Note: the PDK is modified. The flow below ran on IHP SG13G2 with a modified .lib file, in which the cells' delays, pin capacitances and power were randomly rescaled. The results are therefore not those of the original IHP SG13G2. The other PDK files (.lef, .gds, wire RC) are unchanged.

`config.mk`:
```
export PLATFORM = ihp-sg13g2
export DESIGN_NAME = ascii_stream_ctrl
export DESIGN_NICKNAME = d
export VERILOG_FILES = /design/src/rtl/ascii_stream_ctrl.sv
export SDC_FILE = /design/constraint.sdc
export NUM_CORES = 1
export LEC_CHECK = 0
export BUFFER_PORTS_ARGS = -buffer_cell sg13g2_buf_2
export CORE_AREA = 30 30 119 122
export CTS_CLUSTER_DIAMETER = 40
export DETAILED_ROUTE_END_ITERATION = 6
export DIE_AREA = 0 0 149 152
export GPL_TIMING_DRIVEN = 0
export LIB_FILES = /design/modified/sg13g2_stdcell_typ_1p20V_25C.lib
export SYNTH_ARGS = -nofsm -noshare
export SYNTH_HDL_FRONTEND = slang
export SYNTH_SLANG_ARGS = --single-unit
```
`constraint.sdc`:
```
create_clock -name clk -period 4.6 [get_ports clk]
set_input_delay 0.92 -clock clk [delete_from_list [all_inputs] [get_ports clk]]
set_output_delay 0.92 -clock clk [all_outputs]
set_load 0.01 [all_outputs]
```
`src/rtl/ascii_stream_ctrl.sv`:
```
// Two-source ASCII arbiter for the 8x8 character buffer write port.
// Translates LF/TAB/BS into legal sequences and mirrors the cursor column.
module ascii_stream_ctrl #(
   parameter int p_num_cols  = 32,
   parameter int p_tab_width = 8
) (
   input  logic                          clk,
   input  logic                          rst,
   input  logic [7:0]                    src0_ascii,
   input  logic                          src0_val,
   output logic                          src0_rdy,
   input  logic [7:0]                    src1_ascii,
   input  logic                          src1_val,
   output logic                          src1_rdy,
   output logic [7:0]                    ascii,
   output logic                          ascii_val,
   output logic [$clog2(p_num_cols)-1:0] col,
   output logic                          busy
);

   localparam int CW = $clog2(p_num_cols);
   localparam logic [CW:0]   COLS_W   = (CW+1)'(p_num_cols);
   localparam logic [CW:0]   TAB_W    = (CW+1)'(p_tab_width);
   localparam logic [CW-1:0] TAB_MASK = CW'(p_tab_width - 1);
   localparam logic [CW-1:0] ONE_C    = CW'(1);
   localparam logic [CW:0]   ONE_P    = (CW+1)'(1);

   typedef enum logic {S_IDLE, S_PAD} state_t;

   state_t        state_q, state_d;
   logic [CW:0]   pad_cnt_q, pad_cnt_d;
   logic [CW-1:0] col_d;
   logic [7:0]    ascii_d;
   logic          ascii_val_d;
   logic          rr_last_q, rr_last_d;

   logic          grant0, grant1, accept;
   logic [7:0]    acc_byte;
   logic [CW:0]   lf_len, tab_len, pad_len;
   logic          start_pad;

   // rr_last=1 means source 1 was served last, so source 0 wins a tie
   always_comb begin
      grant0   = src0_val & (~src1_val | rr_last_q);
      grant1   = src1_val & (~src0_val | ~rr_last_q);
      src0_rdy = grant0 & (state_q == S_IDLE) & ~rst;
      src1_rdy = grant1 & (state_q == S_IDLE) & ~rst;
      accept   = src0_rdy | src1_rdy;
      acc_byte = src1_rdy ? src1_ascii : src0_ascii;
      busy     = (state_q == S_PAD);
      lf_len   = COLS_W - {1'b0, col};
      tab_len  = TAB_W - {1'b0, (col & TAB_MASK)};
   end

   always_comb begin
      state_d     = state_q;
      pad_cnt_d   = pad_cnt_q;
      col_d       = col;
      ascii_d     = ascii;
      ascii_val_d = 1'b0;
      rr_last_d   = rr_last_q;
      pad_len     = '0;
      start_pad   = 1'b0;

      case (state_q)
         S_IDLE: begin
            if (accept) begin
               rr_last_d = src1_rdy;
               if (acc_byte >= 8'h20 && acc_byte <= 8'h7E) begin
                  ascii_d     = acc_byte;
                  ascii_val_d = 1'b1;
                  col_d       = col + ONE_C;
               end else if (acc_byte == 8'h1B) begin
                  ascii_d     = 8'h1B;
                  ascii_val_d = 1'b1;
                  col_d       = '0;
               end else if (acc_byte == 8'h08 || acc_byte == 8'h7F || acc_byte == 8'hFF) begin
                  // The buffer cannot back up across a row, so BS at column 0 is dropped
                  if (col != '0) begin
                     ascii_d     = 8'hFF;
                     ascii_val_d = 1'b1;
                     col_d       = col - ONE_C;
                  end
               end else if (acc_byte == 8'h0A) begin
                  pad_len   = lf_len;
                  start_pad = 1'b1;
               end else if (acc_byte == 8'h09) begin
                  pad_len   = tab_len;
                  start_pad = 1'b1;
               end
            end
            // First pad space goes out right away; the rest come from PAD
            if (start_pad) begin
               ascii_d     = 8'h20;
               ascii_val_d = 1'b1;
               col_d       = col + ONE_C;
               pad_cnt_d   = pad_len - ONE_P;
               if (pad_len != ONE_P) begin
                  state_d = S_PAD;
               end
            end
         end
         S_PAD: begin
            ascii_d     = 8'h20;
            ascii_val_d = 1'b1;
            col_d       = col + ONE_C;
            pad_cnt_d   = pad_cnt_q - ONE_P;
            if (pad_cnt_q == ONE_P) begin
               state_d = S_IDLE;
            end
         end
         default: state_d = S_IDLE;
      endcase
   end

   always_ff @(posedge clk) begin
      if (rst) begin
         state_q   <= S_IDLE;
         pad_cnt_q <= '0;
         col       <= '0;
         ascii     <= 8'h00;
         ascii_val <= 1'b0;
         rr_last_q <= 1'b1;
      end else begin
         state_q   <= state_d;
         pad_cnt_q <= pad_cnt_d;
         col       <= col_d;
         ascii     <= ascii_d;
         ascii_val <= ascii_val_d;
         rr_last_q <= rr_last_d;
      end
   end

endmodule
```
`ihp-sg13g2_excerpts/config.mk`:
```
# Excerpt of ihp-sg13g2/config.mk
# The design's config.mk overrides what is set with ?=.
export DONT_USE_CELLS += \
sg13g2_lgcp_1 \
sg13g2_sighold \
sg13g2_slgcp_1 \
sg13g2_dfrbp_2
export IO_PLACER_V ?= Metal2
export IO_PLACER_H ?= Metal3
export CORE_MARGIN ?= 17.5
export PLACE_DENSITY ?= 0.65
export MIN_ROUTING_LAYER    ?= Metal2
export MAX_ROUTING_LAYER    ?= Metal5
```
`ihp-sg13g2_excerpts/tech.lef`:
```
# Excerpt of ihp-sg13g2/lef/sg13g2_tech.lef
LAYER Metal2
  TYPE ROUTING ;
  DIRECTION VERTICAL ;
  PITCH 0.48 ;
  WIDTH 0.20 ;
END Metal2
LAYER Metal3
  TYPE ROUTING ;
  DIRECTION HORIZONTAL ;
  PITCH 0.42 ;
  WIDTH 0.20 ;
END Metal3
LAYER Metal4
  TYPE ROUTING ;
  DIRECTION VERTICAL ;
  PITCH 0.48 ;
  WIDTH 0.20 ;
END Metal4
LAYER Metal5
  TYPE ROUTING ;
  DIRECTION HORIZONTAL ;
  PITCH 0.42 ;
  WIDTH 0.20 ;
END Metal5
# Excerpt of ihp-sg13g2/lef/sg13g2_stdcell.lef
SITE CoreSite
  CLASS CORE ;
  SIZE 0.48 BY 3.78 ;
END CoreSite
```
`ihp-sg13g2_excerpts/setRC.tcl`:
```
# Excerpt of ihp-sg13g2/setRC.tcl
# Resistance in kohm and capacitance in pF, per um of wire. Final timing uses extracted values instead.
set_layer_rc -layer Metal2 -resistance 2.53519E-03 -capacitance 1.69121E-04
set_layer_rc -layer Metal3 -resistance 1.54329E-03 -capacitance 1.82832E-04
set_layer_rc -layer Metal4 -resistance 6.31424E-04 -capacitance 1.66454E-04
set_layer_rc -layer Metal5 -resistance 6.84051E-04 -capacitance 8.57431E-05
set_wire_rc -signal -resistance 2.07259E-03 -capacitance 1.73072E-04
set_wire_rc -clock -resistance 2.48603E-03 -capacitance 1.44812E-04
```
`ihp-sg13g2_excerpts/modified/cells.lib`:
```
/* modified .lib (not the original values) */
/* An excerpt, not the whole library; the values are the modified ones that the flow read. Cells:
   for some kinds of gate, the type with the most instances after synthesis (run 1). It also covers
   part of the worst setup path after layout (run 1). Some of that path's arcs have their delay
   table, with only the index points near the path's slews and loads. Of an arc's conditions, only
   those that set its delay on the path are kept. Further tables are examples, with their first few
   index points only. Other cells, attributes and tables are omitted. */
/* /design/modified/sg13g2_stdcell_typ_1p20V_25C.lib (modified) */
library (sg13g2_stdcell_typ_1p20V_25C) {
  delay_model : table_lookup;
  capacitive_load_unit (1,pf);
  leakage_power_unit : "1pW";
  time_unit : "1ns";
  voltage_unit : "1V";
  nom_voltage : 1.2;
  power_lut_template (POWER_7x7ds1) {
    variable_1 : input_transition_time;
    variable_2 : total_output_net_capacitance;
  }
  lu_table_template (TIMING_DELAY_7x7ds1) {
    variable_1 : input_net_transition;
    variable_2 : total_output_net_capacitance;
  }
  power_lut_template (passive_POWER_7x1ds1) {
    variable_1 : input_transition_time;
  }
  cell (sg13g2_a21o_1) {
    area : 12.7008;
    pin (X) {
      direction : "output";
      function : "((A1*A2)+B1)";
      timing () {
        related_pin : "A1";
        timing_sense : positive_unate;
        timing_type : combinational;
        when : "!B1";
        cell_fall (TIMING_DELAY_7x7ds1) {
          index_1 ("0.0966, 0.174");
          index_2 ("0.001, 0.0234");
          values ( \
            "0.224322, 0.342663", \
            "0.261286, 0.382869" \
          );
        }
      }
    }
    pin (A1) {
      direction : "input";
      capacitance : 0.00383179;
      rise_capacitance : 0.00382107;
      fall_capacitance : 0.00384252;
    }
    pin (A2) {
      direction : "input";
      capacitance : 0.00395835;
      rise_capacitance : 0.00402046;
      fall_capacitance : 0.00389622;
    }
    pin (B1) {
      direction : "input";
      capacitance : 0.0037106;
      rise_capacitance : 0.0038013;
      fall_capacitance : 0.00361991;
    }
  }
  cell (sg13g2_a21oi_1) {
    area : 9.072;
    cell_leakage_power : 148.82;
    pin (Y) {
      direction : "output";
      function : "!((A1*A2)+B1)";
    }
    pin (A1) {
      direction : "input";
      capacitance : 0.00424963;
      rise_capacitance : 0.00421015;
      fall_capacitance : 0.00428911;
    }
    pin (A2) {
      direction : "input";
      capacitance : 0.00429978;
      rise_capacitance : 0.00436511;
      fall_capacitance : 0.00423446;
    }
    pin (B1) {
      direction : "input";
      capacitance : 0.00405839;
      rise_capacitance : 0.00415781;
      fall_capacitance : 0.00395898;
    }
  }
  cell (sg13g2_and2_1) {
    area : 9.072;
    cell_leakage_power : 341.273;
    pin (X) {
      direction : "output";
      function : "(A*B)";
      timing () {
        related_pin : "B";
        timing_sense : positive_unate;
        timing_type : combinational;
        cell_fall (TIMING_DELAY_7x7ds1) {
          index_1 ("0.0186, 0.0966");
          index_2 ("0.001, 0.0234");
          values ( \
            "0.100155, 0.192283", \
            "0.158706, 0.252678" \
          );
        }
      }
    }
    pin (A) {
      direction : "input";
      capacitance : 0.00373756;
      rise_capacitance : 0.00374022;
      fall_capacitance : 0.00373489;
    }
    pin (B) {
      direction : "input";
      capacitance : 0.0037281;
      rise_capacitance : 0.00380656;
      fall_capacitance : 0.00364963;
    }
  }
  cell (sg13g2_buf_1) {
    area : 7.2576;
    cell_leakage_power : 233.872;
    pin (X) {
      direction : "output";
      function : "A";
    }
    pin (A) {
      direction : "input";
      capacitance : 0.00219549;
      rise_capacitance : 0.00222395;
      fall_capacitance : 0.00216703;
    }
  }
  cell (sg13g2_buf_2) {
    area : 9.072;
    pin (X) {
      direction : "output";
      function : "A";
      timing () {
        related_pin : "A";
        timing_sense : positive_unate;
        timing_type : combinational;
        cell_fall (TIMING_DELAY_7x7ds1) {
          index_1 ("0.0186, 0.0966, 0.174");
          index_2 ("0.001, 0.0468");
          values ( \
            "0.107444, 0.21572", \
            "0.171299, 0.281862", \
            "0.21328, 0.327196" \
          );
        }
      }
    }
    pin (A) {
      direction : "input";
      capacitance : 0.00254068;
      rise_capacitance : 0.00258311;
      fall_capacitance : 0.00249825;
    }
  }
  cell (sg13g2_dfrbpq_1) {
    area : 48.9888;
    cell_leakage_power : 1077.19;
    pin (Q) {
      direction : "output";
      function : "IQ";
      timing () {
        related_pin : "CLK";
        timing_sense : non_unate;
        timing_type : rising_edge;
        cell_rise (TIMING_DELAY_7x7ds1) {
          index_1 ("0.0186, 0.0966, 0.174");
          index_2 ("0.001, 0.0234");
          values ( \
            "0.167254, 0.237065", \
            "0.207455, 0.277881", \
            "0.234921, 0.305218" \
          );
        }
      }
    }
    pin (CLK) {
      direction : "input";
      capacitance : 0.00357289;
      rise_capacitance : 0.00383046;
      fall_capacitance : 0.00327238;
      internal_power () {
        rise_power (passive_POWER_7x1ds1) {
          index_1 ("0.0186, 0.0966, 0.174");
          values ( \
            "0.013919, 0.0134322, 0.0134655" \
          );
        }
      }
    }
    pin (D) {
      direction : "input";
      capacitance : 0.00183131;
      rise_capacitance : 0.00181829;
      fall_capacitance : 0.00184434;
    }
    pin (RESET_B) {
      direction : "input";
      capacitance : 0.00656179;
      rise_capacitance : 0.0065746;
      fall_capacitance : 0.00655111;
    }
    ff (IQ,IQN) {
      clear : "RESET_B'";
      clocked_on : "CLK";
      next_state : "D";
    }
  }
  cell (sg13g2_inv_1) {
    area : 5.4432;
    cell_leakage_power : 176.409;
    pin (Y) {
      direction : "output";
      function : "!(A)";
      timing () {
        related_pin : "A";
        timing_sense : negative_unate;
        timing_type : combinational;
        cell_rise (TIMING_DELAY_7x7ds1) {
          index_1 ("0.0186, 0.0966");
          index_2 ("0.001, 0.0234, 0.039");
          values ( \
            "0.0201534, 0.083199, 0.125574", \
            "0.0390367, 0.124831, 0.168895" \
          );
        }
      }
    }
    pin (A) {
      direction : "input";
      capacitance : 0.00401443;
      rise_capacitance : 0.00408688;
      fall_capacitance : 0.00394199;
    }
  }
  cell (sg13g2_mux2_1) {
    area : 18.144;
    cell_leakage_power : 610.921;
    pin (X) {
      direction : "output";
      function : "(!S*A0)+(S*A1)";
      internal_power () {
        related_pin : "S";
        rise_power (POWER_7x7ds1) {
          index_1 ("0.0186, 0.0966");
          index_2 ("0.001, 0.0234, 0.039");
          values ( \
            "0.0136152, 0.0141861, 0.0142273", \
            "0.0134781, 0.0140201, 0.0141077" \
          );
        }
      }
    }
    pin (A0) {
      direction : "input";
      capacitance : 0.00344788;
      rise_capacitance : 0.00350053;
      fall_capacitance : 0.00339522;
    }
    pin (A1) {
      direction : "input";
      capacitance : 0.00357692;
      rise_capacitance : 0.00362936;
      fall_capacitance : 0.00352448;
    }
    pin (S) {
      direction : "input";
      capacitance : 0.00626238;
      rise_capacitance : 0.00631977;
      fall_capacitance : 0.006205;
    }
  }
  cell (sg13g2_mux2_2) {
    area : 19.9584;
    pin (X) {
      direction : "output";
      function : "(!S*A0)+(S*A1)";
      timing () {
        related_pin : "S";
        timing_sense : negative_unate;
        timing_type : combinational;
        when : "(A0 * !A1)";
        cell_fall (TIMING_DELAY_7x7ds1) {
          index_1 ("0.174, 0.3294, 0.6408");
          index_2 ("0.001, 0.0468");
          values ( \
            "0.3713, 0.507367", \
            "0.42431, 0.560302", \
            "0.501683, 0.637418" \
          );
        }
      }
    }
    pin (A0) {
      direction : "input";
      capacitance : 0.00343738;
      rise_capacitance : 0.00348632;
      fall_capacitance : 0.00338842;
    }
    pin (A1) {
      direction : "input";
      capacitance : 0.00356533;
      rise_capacitance : 0.00361445;
      fall_capacitance : 0.00351622;
    }
    pin (S) {
      direction : "input";
      capacitance : 0.0062523;
      rise_capacitance : 0.00630986;
      fall_capacitance : 0.00619473;
    }
  }
  cell (sg13g2_nand2b_1) {
    area : 9.072;
    cell_leakage_power : 294.535;
    pin (Y) {
      direction : "output";
      function : "!(!A_N*B)";
      timing () {
        related_pin : "A_N";
        timing_sense : positive_unate;
        timing_type : combinational;
        cell_rise (TIMING_DELAY_7x7ds1) {
          index_1 ("0.0186, 0.0966");
          index_2 ("0.001, 0.0234, 0.039");
          values ( \
            "0.0708423, 0.159886, 0.219074", \
            "0.1162, 0.20602, 0.265462" \
          );
        }
      }
    }
    pin (A_N) {
      direction : "input";
      capacitance : 0.00248882;
      rise_capacitance : 0.00252203;
      fall_capacitance : 0.00245561;
    }
    pin (B) {
      direction : "input";
      capacitance : 0.00335816;
      rise_capacitance : 0.00348952;
      fall_capacitance : 0.00322681;
    }
  }
  cell (sg13g2_nor2_1) {
    area : 7.2576;
    cell_leakage_power : 196.529;
    pin (Y) {
      direction : "output";
      function : "!(A+B)";
      internal_power () {
        related_pin : "B";
        rise_power (POWER_7x7ds1) {
          index_1 ("0.0186, 0.0966");
          index_2 ("0.001, 0.0234, 0.039");
          values ( \
            "0.00410083, 0.00486785, 0.00487245", \
            "0.00394768, 0.00440284, 0.00446804" \
          );
        }
      }
    }
    pin (A) {
      direction : "input";
      capacitance : 0.00383126;
      rise_capacitance : 0.00379535;
      fall_capacitance : 0.00386717;
    }
    pin (B) {
      direction : "input";
      capacitance : 0.00367802;
      rise_capacitance : 0.00377089;
      fall_capacitance : 0.00358513;
    }
  }
  cell (sg13g2_nor3_2) {
    area : 16.3296;
    pin (Y) {
      direction : "output";
      function : "!(A+B+C)";
      timing () {
        related_pin : "A";
        timing_sense : negative_unate;
        timing_type : combinational;
        cell_rise (TIMING_DELAY_7x7ds1) {
          index_1 ("0.0186, 0.0966");
          index_2 ("0.001, 0.0468");
          values ( \
            "0.117298, 0.461182", \
            "0.159416, 0.507143" \
          );
        }
      }
    }
    pin (A) {
      direction : "input";
      capacitance : 0.00725721;
      rise_capacitance : 0.00717433;
      fall_capacitance : 0.00734009;
    }
    pin (B) {
      direction : "input";
      capacitance : 0.00724727;
      rise_capacitance : 0.00724519;
      fall_capacitance : 0.00724933;
    }
    pin (C) {
      direction : "input";
      capacitance : 0.00702053;
      rise_capacitance : 0.00723637;
      fall_capacitance : 0.00680468;
    }
  }
  cell (sg13g2_o21ai_1) {
    area : 9.072;
    cell_leakage_power : 181.095;
    pin (Y) {
      direction : "output";
      function : "!((A1+A2)*B1)";
      timing () {
        related_pin : "A1";
        timing_sense : negative_unate;
        timing_type : combinational;
        cell_rise (TIMING_DELAY_7x7ds1) {
          index_1 ("0.0966, 0.174, 0.3294, 0.6408");
          index_2 ("0.001, 0.0234, 0.039");
          values ( \
            "0.117278, 0.314919, 0.447317", \
            "0.140077, 0.349031, 0.481913", \
            "0.172421, 0.411461, 0.549922", \
            "0.217786, 0.515411, 0.671243" \
          );
        }
      }
    }
    pin (A1) {
      direction : "input";
      capacitance : 0.00407958;
      rise_capacitance : 0.00419166;
      fall_capacitance : 0.00396749;
    }
    pin (A2) {
      direction : "input";
      capacitance : 0.00404213;
      rise_capacitance : 0.00426832;
      fall_capacitance : 0.00381593;
    }
    pin (B1) {
      direction : "input";
      capacitance : 0.00388365;
      rise_capacitance : 0.00399254;
      fall_capacitance : 0.00377476;
    }
  }
  cell (sg13g2_or2_1) {
    area : 9.072;
    cell_leakage_power : 183.832;
    pin (X) {
      direction : "output";
      function : "(A+B)";
      timing () {
        related_pin : "A";
        timing_sense : positive_unate;
        timing_type : combinational;
        cell_rise (TIMING_DELAY_7x7ds1) {
          index_1 ("0.0186, 0.0966, 0.174");
          index_2 ("0.001, 0.0234, 0.039");
          values ( \
            "0.06764, 0.146809, 0.198929", \
            "0.112236, 0.192034, 0.244217", \
            "0.140996, 0.221837, 0.273971" \
          );
        }
      }
    }
    pin (A) {
      direction : "input";
      capacitance : 0.00246875;
      rise_capacitance : 0.0024593;
      fall_capacitance : 0.00247819;
    }
    pin (B) {
      direction : "input";
      capacitance : 0.00229712;
      rise_capacitance : 0.00234896;
      fall_capacitance : 0.00224527;
    }
  }
  cell (sg13g2_tiehi) {
    area : 7.2576;
    cell_leakage_power : 98.1317;
    pin (L_HI) {
      direction : "output";
      function : "1";
    }
  }
  cell (sg13g2_xnor2_1) {
    area : 14.5152;
    cell_leakage_power : 539.505;
    pin (Y) {
      direction : "output";
      function : "!(A^B)";
      timing () {
        related_pin : "A";
        timing_sense : non_unate;
        timing_type : combinational;
        cell_rise (TIMING_DELAY_7x7ds1) {
          index_1 ("0.0186, 0.0966, 0.174");
          index_2 ("0.001, 0.0234, 0.039");
          values ( \
            "0.101177, 0.346732, 0.514005", \
            "0.152404, 0.406564, 0.574515", \
            "0.184228, 0.458243, 0.627644" \
          );
        }
      }
    }
    pin (A) {
      direction : "input";
      capacitance : 0.00584666;
      rise_capacitance : 0.00588118;
      fall_capacitance : 0.00581214;
    }
    pin (B) {
      direction : "input";
      capacitance : 0.00529184;
      rise_capacitance : 0.00531399;
      fall_capacitance : 0.00526969;
    }
  }
}
```
# results with the modified .lib
Use of the excerpt's cells after synthesis (run 1)
Cells by type: nor2_1 (number 31, area 225.0 um2); dfrbpq_1 (number 22, area 1077.8 um2); a21oi_1 (number 21, area 190.5 um2); nand2b_1 (number 16, area 145.2 um2); o21ai_1 (number 16, area 145.2 um2); mux2_1 (number 12, area 217.7 um2); inv_1 (number 11, area 59.9 um2); buf_1 (number 8, area 58.1 um2); and2_1 (number 7, area 63.5 um2); a21o_1 (number 5, area 63.5 um2); or2_1 (number 4, area 36.3 um2); mux2_2 (number 3, area 59.9 um2); buf_2 (number 2, area 18.1 um2); nor3_2 (number 1, area 16.3 um2); xnor2_1 (number 1, area 14.5 um2); tiehi (number 1, area 7.3 um2); other types (17) (number 96, area 1050.4 um2); all cells (number 257, area 3449.0 um2).

Slew, load and delay along the final worst setup path (run 1)
Extracted parasitics: loads include the wires, and delays are computed at the effective capacitance, not at the whole load.

Path type: input-to-reg. Input arrival: 0.9200 ns.

Arcs: buf_2 (timing arc A->X, edges fall->fall, wire delay to the input 0.0000 ns, slew at the input 0.0001 ns, load 0.0138 pF, arc delay 0.1224 ns, output arrival 1.0424 ns); and2_1 (timing arc B->X, edges fall->fall, wire delay to the input 0.0001 ns, slew at the input 0.0575 ns, load 0.0090 pF, arc delay 0.1627 ns, output arrival 1.2052 ns); nor3_2 (timing arc A->Y, edges fall->rise, wire delay to the input 0.0001 ns, slew at the input 0.0624 ns, load 0.0193 pF, arc delay 0.2789 ns, output arrival 1.4842 ns); buf_8 (timing arc A->X, edges rise->rise, wire delay to the input 0.0003 ns, slew at the input 0.2694 ns, load 0.0241 pF, arc delay 0.2637 ns, output arrival 1.7482 ns); buf_2 (timing arc A->X, edges rise->rise, wire delay to the input 0.0002 ns, slew at the input 0.0646 ns, load 0.0581 pF, arc delay 0.2894 ns, output arrival 2.0378 ns); mux2_2 (timing arc S->X, edges rise->fall, wire delay to the input 0.0004 ns, slew at the input 0.2196 ns, load 0.0358 pF, arc delay 0.4895 ns, output arrival 2.5278 ns); a21o_1 (timing arc A1->X, edges fall->fall, wire delay to the input 0.0008 ns, slew at the input 0.1551 ns, load 0.0039 pF, arc delay 0.2680 ns, output arrival 2.7965 ns); buf_2 (timing arc A->X, edges fall->fall, wire delay to the input 0.0000 ns, slew at the input 0.0606 ns, load 0.0133 pF, arc delay 0.1712 ns, output arrival 2.9677 ns); buf_1 (timing arc A->X, edges fall->fall, wire delay to the input 0.0001 ns, slew at the input 0.0590 ns, load 0.0443 pF, arc delay 0.3028 ns, output arrival 3.2707 ns); o21ai_1 (timing arc A1->Y, edges fall->rise, wire delay to the input 0.0012 ns, slew at the input 0.2498 ns, load 0.0104 pF, arc delay 0.2495 ns, output arrival 3.5214 ns); buf_4 (timing arc A->X, edges rise->rise, wire delay to the input 0.0001 ns, slew at the input 0.1877 ns, load 0.0138 pF, arc delay 0.2763 ns, output arrival 3.7978 ns); buf_2 (timing arc A->X, edges rise->rise, wire delay to the input 0.0001 ns, slew at the input 0.0680 ns, load 0.0480 pF, arc delay 0.2676 ns, output arrival 4.0654 ns); a221oi_1 (timing arc A1->Y, edges rise->fall, wire delay to the input 0.0003 ns, slew at the input 0.1842 ns, load 0.0046 pF, arc delay 0.2460 ns, output arrival 4.3118 ns); o21ai_1 (timing arc A1->Y, edges fall->rise, wire delay to the input 0.0000 ns, slew at the input 0.4348 ns, load 0.0052 pF, arc delay 0.2360 ns, output arrival 4.5478 ns).

Data arrival time: 4.5478 ns. Required time: 4.8039 ns. Slack: 0.2560 ns.

# results with the modified .lib
==> flow_metrics.env, run 1 <==
export IMPL_clk_pin_slew_ps=90
export IMPL_route_detailed_drc=0
export IMPL_synth_cell_type_count=33
export IMPL_ios=37
export IMPL_numCtsBuffers=5
export IMPL_drv_fanout=0
export IMPL_path_max_fanout=8
export IMPL_portBuffers=36
export IMPL_first_iter_violations=144
export IMPL_synth_top_area_cell="dfrbpq_1"
export IMPL_rsz0062_at_grt="false"
export IMPL_ys_flop_type="dfrbpq_1"
export IMPL_worst_setup_path_end_kind="register"
export IMPL_layout_commonest_cell="buf_2"
export IMPL_place_hpwl_um=7080
export IMPL_core_area_um2=8010
export IMPL_status="completed"
export IMPL_netlist_instances=257
export IMPL_placementRows=24
export IMPL_ant_nets=0
export IMPL_diodes=0
export IMPL_p_clk_share_pct=22.1
export IMPL_grt_pass1_wl_um=13600
export IMPL_seq_area_um2=1080
export IMPL_gr_total_overflow=0
export IMPL_slew_violations=0
export IMPL_netSwitchingPower_uw=113
export IMPL_pwr_share_comb_pct=20.3
export IMPL_cts_max_path_buffers=2
export IMPL_gp_congestion=0.520
export IMPL_synth_warnings=1
export IMPL_crit_path_start_kind="input port"
export IMPL_final_cells=335
export IMPL_insertion_delay_ps=370
export IMPL_cts_root_buf="buf_4"
export IMPL_cts_max_level=2
export IMPL_multiInputGateArea_um2=2180
export IMPL_cpMostUsedCell="buf_2"
export IMPL_power_uw=587
export IMPL_drive_above_1_share_pct=17.9
export IMPL_final_cell_mix="40 x buf_2, 31 x nor2_1, 22 x dfrbpq_1, 22 x tiehi"
export IMPL_drt_wl_total_um=8720
export IMPL_maxSlewHeadroom_pct=54.3
export IMPL_worstMarginPinSlew_ps=1140
export IMPL_yosys_area_top_type_share_pct=31.2
export IMPL_cts_sink_count=22
export IMPL_wire_per_inst_um=26.0
export IMPL_powerDensity_nw_per_um2=141
export IMPL_fill_cells=505
export IMPL_dieArea_um2=22600
export IMPL_yosys_top_cells_area="dfrbpq_1 31%, nor2_1 6.5%, mux2_1 6.3%"
export IMPL_clock_skew_ps=9.93
export IMPL_worst_path_max_delay_cell="mux2_2"
export IMPL_leakagePower_nw=448
export IMPL_initial_core_util_pct=43.0
export IMPL_post_place_cells=325
export IMPL_viasPerCell=6.46
export IMPL_max_freq_mhz=230
export IMPL_rrSetupSlack_ps=580
export IMPL_fp_dieH_um=152
export IMPL_fin_crit_sh_pct=94.4
export IMPL_p_int_uw=473
export IMPL_final_nets=355
export IMPL_worstPathArrival_ps=4550
export IMPL_synth_avg_cell_area_um2=13.4
export IMPL_setup_violations=0
export IMPL_die_w_um=149
export IMPL_ir_worst_vdd_mv=0.567
export IMPL_finalHoldViolations=0
export IMPL_synth_area_um2=3450
export IMPL_tap_cells=0
export IMPL_grt_usage_pct=5.16
export IMPL_worstPathRequired_ps=4800
export IMPL_cpPeakStageDelay_ps=490
export IMPL_yosysSeqAreaShare_pct=31.2
export IMPL_period_needed_ps=4340
export IMPL_p_sw_share_pct=19.3
export IMPL_grt_pass1_vias=2120
export IMPL_antenna_found_initial=0
export IMPL_path_cells="buf_2 > and2_1 > nor3_2 > buf_8 > buf_2 > mux2_2 > a21o_1 > buf_2 > buf_1 > o21ai_1 > buf_4 > buf_2 > a221oi_1 > o21ai_1"
export IMPL_drt_pass1_iter_count=4
export IMPL_vias=2165
export IMPL_crit_type="in2reg"
export IMPL_synthToLayoutAreaGrowth_pct=20.4
export IMPL_p_seq_share_pct=57.6
export IMPL_grt_max_degree=9
export IMPL_cts_tree="done"
export IMPL_hold_path_class="reg2reg"
export IMPL_maxCapViolCount=0
export IMPL_ys_seq_elements=22
[what timing repair did]
item / in CTS / in global routing
endpoints found under the setup margin: 5 / 6
resized for setup: 1 / 3
setup buffers: 1 / 2
pin swaps: 1 / 1
hold buffers: 0 / 0
[worst max-delay path: cells and delay by family]
family	cells	cell delay, ps
muxes	1	490
buffers and inverters	7	1690
and+or+nand+nor	2	440
AOI/OAI and AO/OA	4	1010
[cell families (layout without fill, tap and decap cells)]
family	after synthesis	count (layout)	synth area share, %
mux	15	15	8.05
simple gates	135	135	36.3
flops	22	22	31.2
compound gates	57	57	17.5
buf+inv	25	82	5.89
other cells	1	22	0.210
xor+xnor	2	2	0.842
[final timing paths]
kind	from	end	depth (start not counted)
setup / recovery	src0_val	col[3]	14
hold / removal	ascii[2]	ascii[2]	2
setup reg to reg	busy	col[3]	13
hold reg to reg	ascii[2]	ascii[2]	2
[per-layer routing]
metal / GRT usage, % / routed length (um) / up-vias
Metal1: - / - / 1089
Metal4: 0 / 517 / 0
Metal2: 12.8 / 4270 / 999
Metal5: 0 / 0 / -
Metal3: 8.27 / 3930 / 77
[synth_stat cells (all sizes together) (3+ instances only)]
cell and count:
a21o 5, a21oi 22, a221oi 10, a22oi 4
and2 7, and3 3, buf 14, dfrbpq 22
inv 11, mux2 15, nand2 14, nand2b 16
nand3 16, nand4 12, nor2 31, nor2b 5
nor3 10, nor4 12, o21ai 16, or2 4
or4 3
[area by class of cell]
class,count,share of cell area (%)
Multi-Input combinational cell,209,52.4
Sequential cell,22,26.0
Timing Repair Buffer,50,10.4
Tie cell,22,3.85
Buffer,14,3.45
Clock buffer,7,2.45
Inverter,11,1.44
[power groups by stage]
| stage | Sequential, mW | Combinational [mW] | Clock (mW) |
|---|---|---|---|
| 3_5_place_dp | 0.346 | 0.116 | 0 |
| 6_report | 0.338 | 0.119 | 0.130 |
| 4_1_cts | 0.337 | 0.117 | 0.134 |
| 5_1_grt | 0.338 | 0.128 | 0.141 |
| 3_3_place_gp | 0.346 | 0.113 | 0 |
| 2_1_floorplan | 0.347 | 0.0789 | 0 |
[state kept, by name, summed over array words and instances, names as in the netlist]
name       flops
ascii          8
ascii_val      1
busy           1
col            5
pad_cnt_q      6
rr_last_q      1
[through the flow]
step | setup slack (ps) | hold slack (ps) | instance area, um^2 | TNS (ps) | utilization, %
after floorplan | 930 | 397 | 3600 | 0 | -
after global placement | 334 | 396 | 3930 | 0 | 49.0
after detailed placement | -509 | 400 | 4010 | -3660 | 50.0
after CTS | 96.1 | 429 | 4120 | 0 | 51.4
after global routing | 77.9 | 460 | 4150 | 0 | 51.8
final | 256 | 418 | 4150 | 0 | 51.8
Note: power is estimated with default switching activity, not from simulation.
==> inputs of run 2 (changes only) <==
Settings changed: BUFFER_PORTS_ARGS -buffer_cell sg13g2_buf_2 to -buffer_cell sg13g2_buf_4.
# results with the modified .lib
==> run 2 against run 1 <==
Against the previous run: largest power group unchanged; largest cell class unchanged; die area unchanged; clock-buffer cell count unchanged; worst setup slack worse by 42 ps; critical path depth unchanged; via count down 3.2%; worst hold slack better by 9.7 ps; clock power up 3%; sequential power about the same; clock skew up 11 ps; power up 2.1%; utilization up 2.0 points; combinational power up 7%.
==> flow_metrics.env, run 2 (synthesis results as in run 1) <==
export IMPL_gr_total_overflow=0
export IMPL_hold_buffers=0
export IMPL_path_depth=14
export IMPL_drt_pass1_iter_count=4
export IMPL_cpPeakStageDelay_ps=480
export IMPL_synthToLayoutAreaGrowth_pct=25.0
export IMPL_path_max_fanout=8
export IMPL_wire_per_inst_um=26.0
export IMPL_final_nets=352
export IMPL_status="completed"
export IMPL_clk_pin_slew_ps=90
export IMPL_ir_worst_vdd_mv=1.61
export IMPL_final_cell_mix="46 x buf_4, 31 x nor2_1, 22 x dfrbpq_1, 22 x tiehi, 20 x a21oi_1"
export IMPL_seq_area_um2=1080
export IMPL_setup_violations=0
export IMPL_tap_cells=0
export IMPL_worstPathArrival_ps=4600
export IMPL_leakagePower_nw=446
export IMPL_maxCapViolCount=0
export IMPL_period_needed_ps=4390
export IMPL_diodes=0
export IMPL_cts_root_buf="buf_4"
export IMPL_cp_startpoint="src1_val"
export IMPL_finalHoldViolations=0
export IMPL_first_iter_violations=138
export IMPL_timing_rr_start="busy"
export IMPL_initial_core_util_pct=43.0
export IMPL_largest_register_ffs=8
export IMPL_critPathBufInv=7
export IMPL_cts_max_path_buffers=2
export IMPL_ant_nets=0
export IMPL_antenna_found_initial=0
export IMPL_cp_top_family="buffers and inverters"
export IMPL_fin_crit_sh_pct=95.3
export IMPL_grt_pass1_wl_um=13400
export IMPL_core_area_um2=8010
export IMPL_worstMarginPinSlew_ps=1200
export IMPL_path_cells="buf_4 > nand2b_1 > nor3_2 > buf_8 > buf_2 > mux2_2 > a21o_1 > buf_2 > buf_1 > o21ai_1 > buf_4 > buf_1 > a21oi_1 > nor3_1"
export IMPL_reg2regPathDepth=13
export IMPL_post_place_cells=325
export IMPL_fp_dieH_um=152
export IMPL_worstPathRequired_ps=4810
export IMPL_final_cells=332
export IMPL_cts_max_level=2
export IMPL_grt_usage_pct=5.14
export IMPL_tns_ps=0
export IMPL_vias=2095
export IMPL_max_freq_mhz=228
export IMPL_worst_path_max_delay_cell="mux2_2"
export IMPL_crit_type="in2reg"
export IMPL_whs_path_depth=2
export IMPL_drive_above_1_share_pct=17.5
export IMPL_cts_sink_count=22
export IMPL_cts_tree="done"
export IMPL_maxSlewHeadroom_pct=52.3
export IMPL_route_detailed_drc=0
export IMPL_max_flop_register="ascii"
export IMPL_slew_violations=0
export IMPL_insertion_delay_ps=390
export IMPL_drt_wl_total_um=8630
export IMPL_numCtsBuffers=5
export IMPL_layout_commonest_cell="buf_4"
export IMPL_rsz0062_at_grt="false"
export IMPL_powerDensity_nw_per_um2=139
export IMPL_place_hpwl_um=7060
export IMPL_portBuffers=36
export IMPL_largestRegisters="ascii: 8 flops, pad_cnt_q: 6 flops, col: 5 flops"
export IMPL_grt_pass1_vias=2082
export IMPL_hold_start="ascii[2]"
export IMPL_viasPerCell=6.31
export IMPL_ios=37
export IMPL_worst_setup_path_end_kind="register"
export IMPL_fill_cells=484
export IMPL_gp_congestion=0.519
export IMPL_hold_path_class="reg2reg"
export IMPL_dieArea_um2=22600
export IMPL_grt_max_degree=9
export IMPL_multiInputGateArea_um2=2170
export IMPL_drv_fanout=0
export IMPL_clock_skew_ps=20.7
export IMPL_die_w_um=149
export IMPL_crit_path_start_kind="input port"
export IMPL_placementRows=24
run 2: final timing paths:
check	to	slack [ps]
setup / recovery	ascii[5]	210
hold / removal	ascii[2]	430
setup reg to reg	ascii[5]	490
hold reg to reg	ascii[2]	430
run 2: layer usage:
metal | up-vias | global-route usage, % | wire (um)
Metal5 | - | 0 | 6
Metal2 | 957 | 12.9 | 4410
Metal4 | 2 | 0 | 325
Metal1 | 1085 | - | -
Metal3 | 51 | 8.10 | 3890
run 2: final cells by class:
cell class                      instances  area share, %
Buffer                                 14           3.32
Clock buffer                            7           2.36
Inverter                               11           1.39
Multi-Input combinational cell        209           50.2
Sequential cell                        22           25.0
Tie cell                               22           3.70
Timing Repair Buffer                   47           14.0
run 2: what timing repair did:
item / in CTS / in global routing
pin swaps: 1 / 0
gates resized for setup: 1 / 1
hold endpoints to repair: 0 / 0
setup buffers: 0 / 0
setup endpoints to repair: 4 / 8
run 2: through the flow:
stage	hold slack, ps	cell area, um^2	setup slack [ps]	total power [mW]	utilization, %
5_1_grt	464	4310	37.0	0.618	53.8
4_1_cts	438	4310	39.0	0.602	53.8
3_5_place_dp	413	4200	-449	0.473	52.5
3_3_place_gp	399	4120	381	0.470	51.5
2_1_floorplan	397	3600	930	0.426	-
6_report	428	4310	214	0.599	53.8
run 2: worst reg2reg max path, stage delays in order (launching register included):
cell	delay, ps
dfrbpq_1	300
nand2b_1	210
nor3_2	330
buf_8	290
buf_2	290
mux2_2	480
a21o_1	270
buf_2	170
buf_1	290
o21ai_1	240
buf_4	280
buf_1	340
a21oi_1	260
nor3_1	190
run 2: where the power goes:
group	total, mW	internal, mW	switching [mW]
sequential	0.338	0.333	0.00460
combinational	0.127	0.0684	0.0587
clock	0.134	0.0805	0.0536
total	0.599	0.482	0.117
==> inputs of run 3 (changes only) <==
Settings changed: TNS_END_PERCENT set to 1.
Clock period 4.6 ns to 4.17 ns, I/O delays scaled along.
# results with the modified .lib
==> run 3 against run 2 <==
Against the previous run: worst setup slack lost 6.1 ps; flip-flop and latch count stayed put; clock skew decreased by 0.84 ps; clock-buffer cell count did not move; sequential share of layout area fell by 0.34 points; non-clock buffer count increased by 5; die area is the same; cell count up 1.5%; critical endpoint unchanged; highest routed layer is now Metal4.
==> flow_metrics.env, run 3 (synthesis results as in run 1) <==
export IMPL_status="completed"
export IMPL_worst_setup_path_end_kind="register"
export IMPL_crit_path_start_kind="input port"
export IMPL_cts_sink_count=22
export IMPL_drt_pass1_iter_count=4
export IMPL_cts_max_path_buffers=2
export IMPL_netSwitchingPower_uw=130
export IMPL_drt_wl_total_um=8640
export IMPL_worstPathArrival_ps=4180
export IMPL_hold_buffers=0
export IMPL_core_area_um2=8010
export IMPL_path_max_fanout=8
export IMPL_worstPathRequired_ps=4390
export IMPL_finalHoldViolations=0
export IMPL_path_cells="buf_4 > nand2b_1 > nor3_2 > buf_8 > buf_4 > mux2_2 > a21o_1 > buf_2 > buf_2 > o21ai_1 > buf_4 > buf_2 > a21oi_1 > nor3_1"
export IMPL_leakagePower_nw=442
export IMPL_route_detailed_drc=0
export IMPL_insertion_delay_ps=390
export IMPL_cp_top_family="buffers and inverters"
export IMPL_cts_tree="done"
export IMPL_vias=2098
export IMPL_period_needed_ps=3960
export IMPL_portBuffers=36
export IMPL_final_cell_mix="47 x buf_4, 31 x nor2_1, 22 x dfrbpq_1, 22 x tiehi, 20 x a21oi_1"
export IMPL_pwr_share_comb_pct=21.5
export IMPL_placementRows=24
export IMPL_initial_core_util_pct=43.0
export IMPL_place_hpwl_um=7060
export IMPL_grt_usage_pct=5.14
export IMPL_final_cell_area_um2=4370
export IMPL_worst_path_max_delay_cell="mux2_2"
export IMPL_viasPerCell=6.23
export IMPL_gr_total_overflow=0
export IMPL_p_int_uw=533
export IMPL_largest_register_ffs=8
export IMPL_fin_crit_sh_pct=95.0
export IMPL_maxSlewHeadroom_pct=69.2
export IMPL_numCtsBuffers=5
export IMPL_drive_above_1_share_pct=18.7
export IMPL_ant_nets=0
export IMPL_first_iter_violations=151
export IMPL_dieArea_um2=22600
export IMPL_largestRegisters="ascii: 8 flops, pad_cnt_q: 6 flops, col: 5 flops"
export IMPL_cts_max_level=2
export IMPL_hold_path_class="reg2reg"
export IMPL_synthToLayoutAreaGrowth_pct=26.8
export IMPL_worstMarginPinSlew_ps=772
export IMPL_antenna_found_initial=0
export IMPL_maxCapViolCount=0
export IMPL_final_nets=357
export IMPL_clk_pin_slew_ps=90
export IMPL_ios=37
export IMPL_rsz0062_at_grt="false"
export IMPL_wire_per_inst_um=25.6
export IMPL_p_sw_share_pct=19.5
export IMPL_critPathBufInv=7
export IMPL_placed_area_um2=4200
export IMPL_crit_type="in2reg"
export IMPL_p_clk_share_pct=22.4
export IMPL_layout_commonest_cell="buf_4"
export IMPL_fp_dieH_um=152
export IMPL_powerDensity_nw_per_um2=152
export IMPL_slew_violations=0
export IMPL_max_flop_register="ascii"
export IMPL_gp_congestion=0.519
export IMPL_cpPeakStageDelay_ps=450
export IMPL_grt_pass1_wl_um=13400
export IMPL_grt_pass1_vias=2078
export IMPL_setup_violations=0
export IMPL_tap_cells=0
export IMPL_clock_skew_ps=19.9
export IMPL_cts_root_buf="buf_4"
export IMPL_grt_max_degree=9
export IMPL_p_seq_share_pct=56.1
export IMPL_max_freq_mhz=252
export IMPL_drv_fanout=0
export IMPL_diodes=0
export IMPL_power_uw=664
export IMPL_ir_worst_vdd_mv=1.77
export IMPL_die_w_um=149
run 3: cell count changes in the layout (fill, tap and decap cells not counted):
cell	before	now
buf_1	18	19
buf_2	3	6
buf_4	46	47
nor4_1	10	9
nor4_2	2	3
run 3: layout make-up:
type	count	area, um^2
flip-flops and latches	22	1080
repair buffers	52	653
inverters	11	59.9
multi-input cells	209	2180
fillers	481	3640
tie cells	22	160
plain buffers	14	143
clock buffers	7	102
run 3: metal layers:
metal / track usage, % / vias up / wire [um]
Metal1: - / 1097 / -
Metal2: 12.9 / 945 / 4490
Metal3: 8.10 / 56 / 3890
Metal4: 0 / 0 / 258
Metal5: 0 / - / 0
run 3: power groups by stage:
stage / registers, mW / logic (mW) / clock network [mW]
2_1_floorplan: 0.383 / 0.0871 / 0
3_3_place_gp: 0.382 / 0.136 / 0
3_5_place_dp: 0.382 / 0.139 / 0
4_1_cts: 0.372 / 0.140 / 0.152
5_1_grt: 0.373 / 0.153 / 0.159
6_report: 0.372 / 0.143 / 0.148
run 3: worst paths after layout:
path | from | end | slack (ps) | cells after the start
worst max register to register | busy | ascii[5] | 400 | 13
worst max-delay path | src1_val | ascii[5] | 210 | 14
worst min register to register | ascii[2] | ascii[2] | 430 | 2
worst min-delay path | ascii[2] | ascii[2] | 430 | 2
run 3: worst register-to-register path, stage delays in order (launching register included):
cell and delay, ps:
dfrbpq_1 300, nand2b_1 220, nor3_2 310, buf_8 260
buf_4 250, mux2_2 450, a21o_1 270, buf_2 170
buf_2 240, o21ai_1 210, buf_4 280, buf_2 260
a21oi_1 200, nor3_1 180
run 3: stage by stage:
stage          utilization (%)  setup slack, ps  setup TNS [ps]  hold WS [ps]  std cells
6_report                  54.6              208               0           428        337
5_1_grt                   54.6             59.9               0           464        337
4_1_cts                   53.8             31.9               0           438        332
3_5_place_dp              52.5             -793           -7990           413        325
3_3_place_gp              51.5             36.7               0           399        314
2_1_floorplan                -              586               0           397        278
run 3: repair_timing:
item / in CTS / in global routing
pin swaps: 1 / 3
resized for setup: 3 / 3
setup endpoints to repair: 10 / 10
setup buffers: 0 / 5
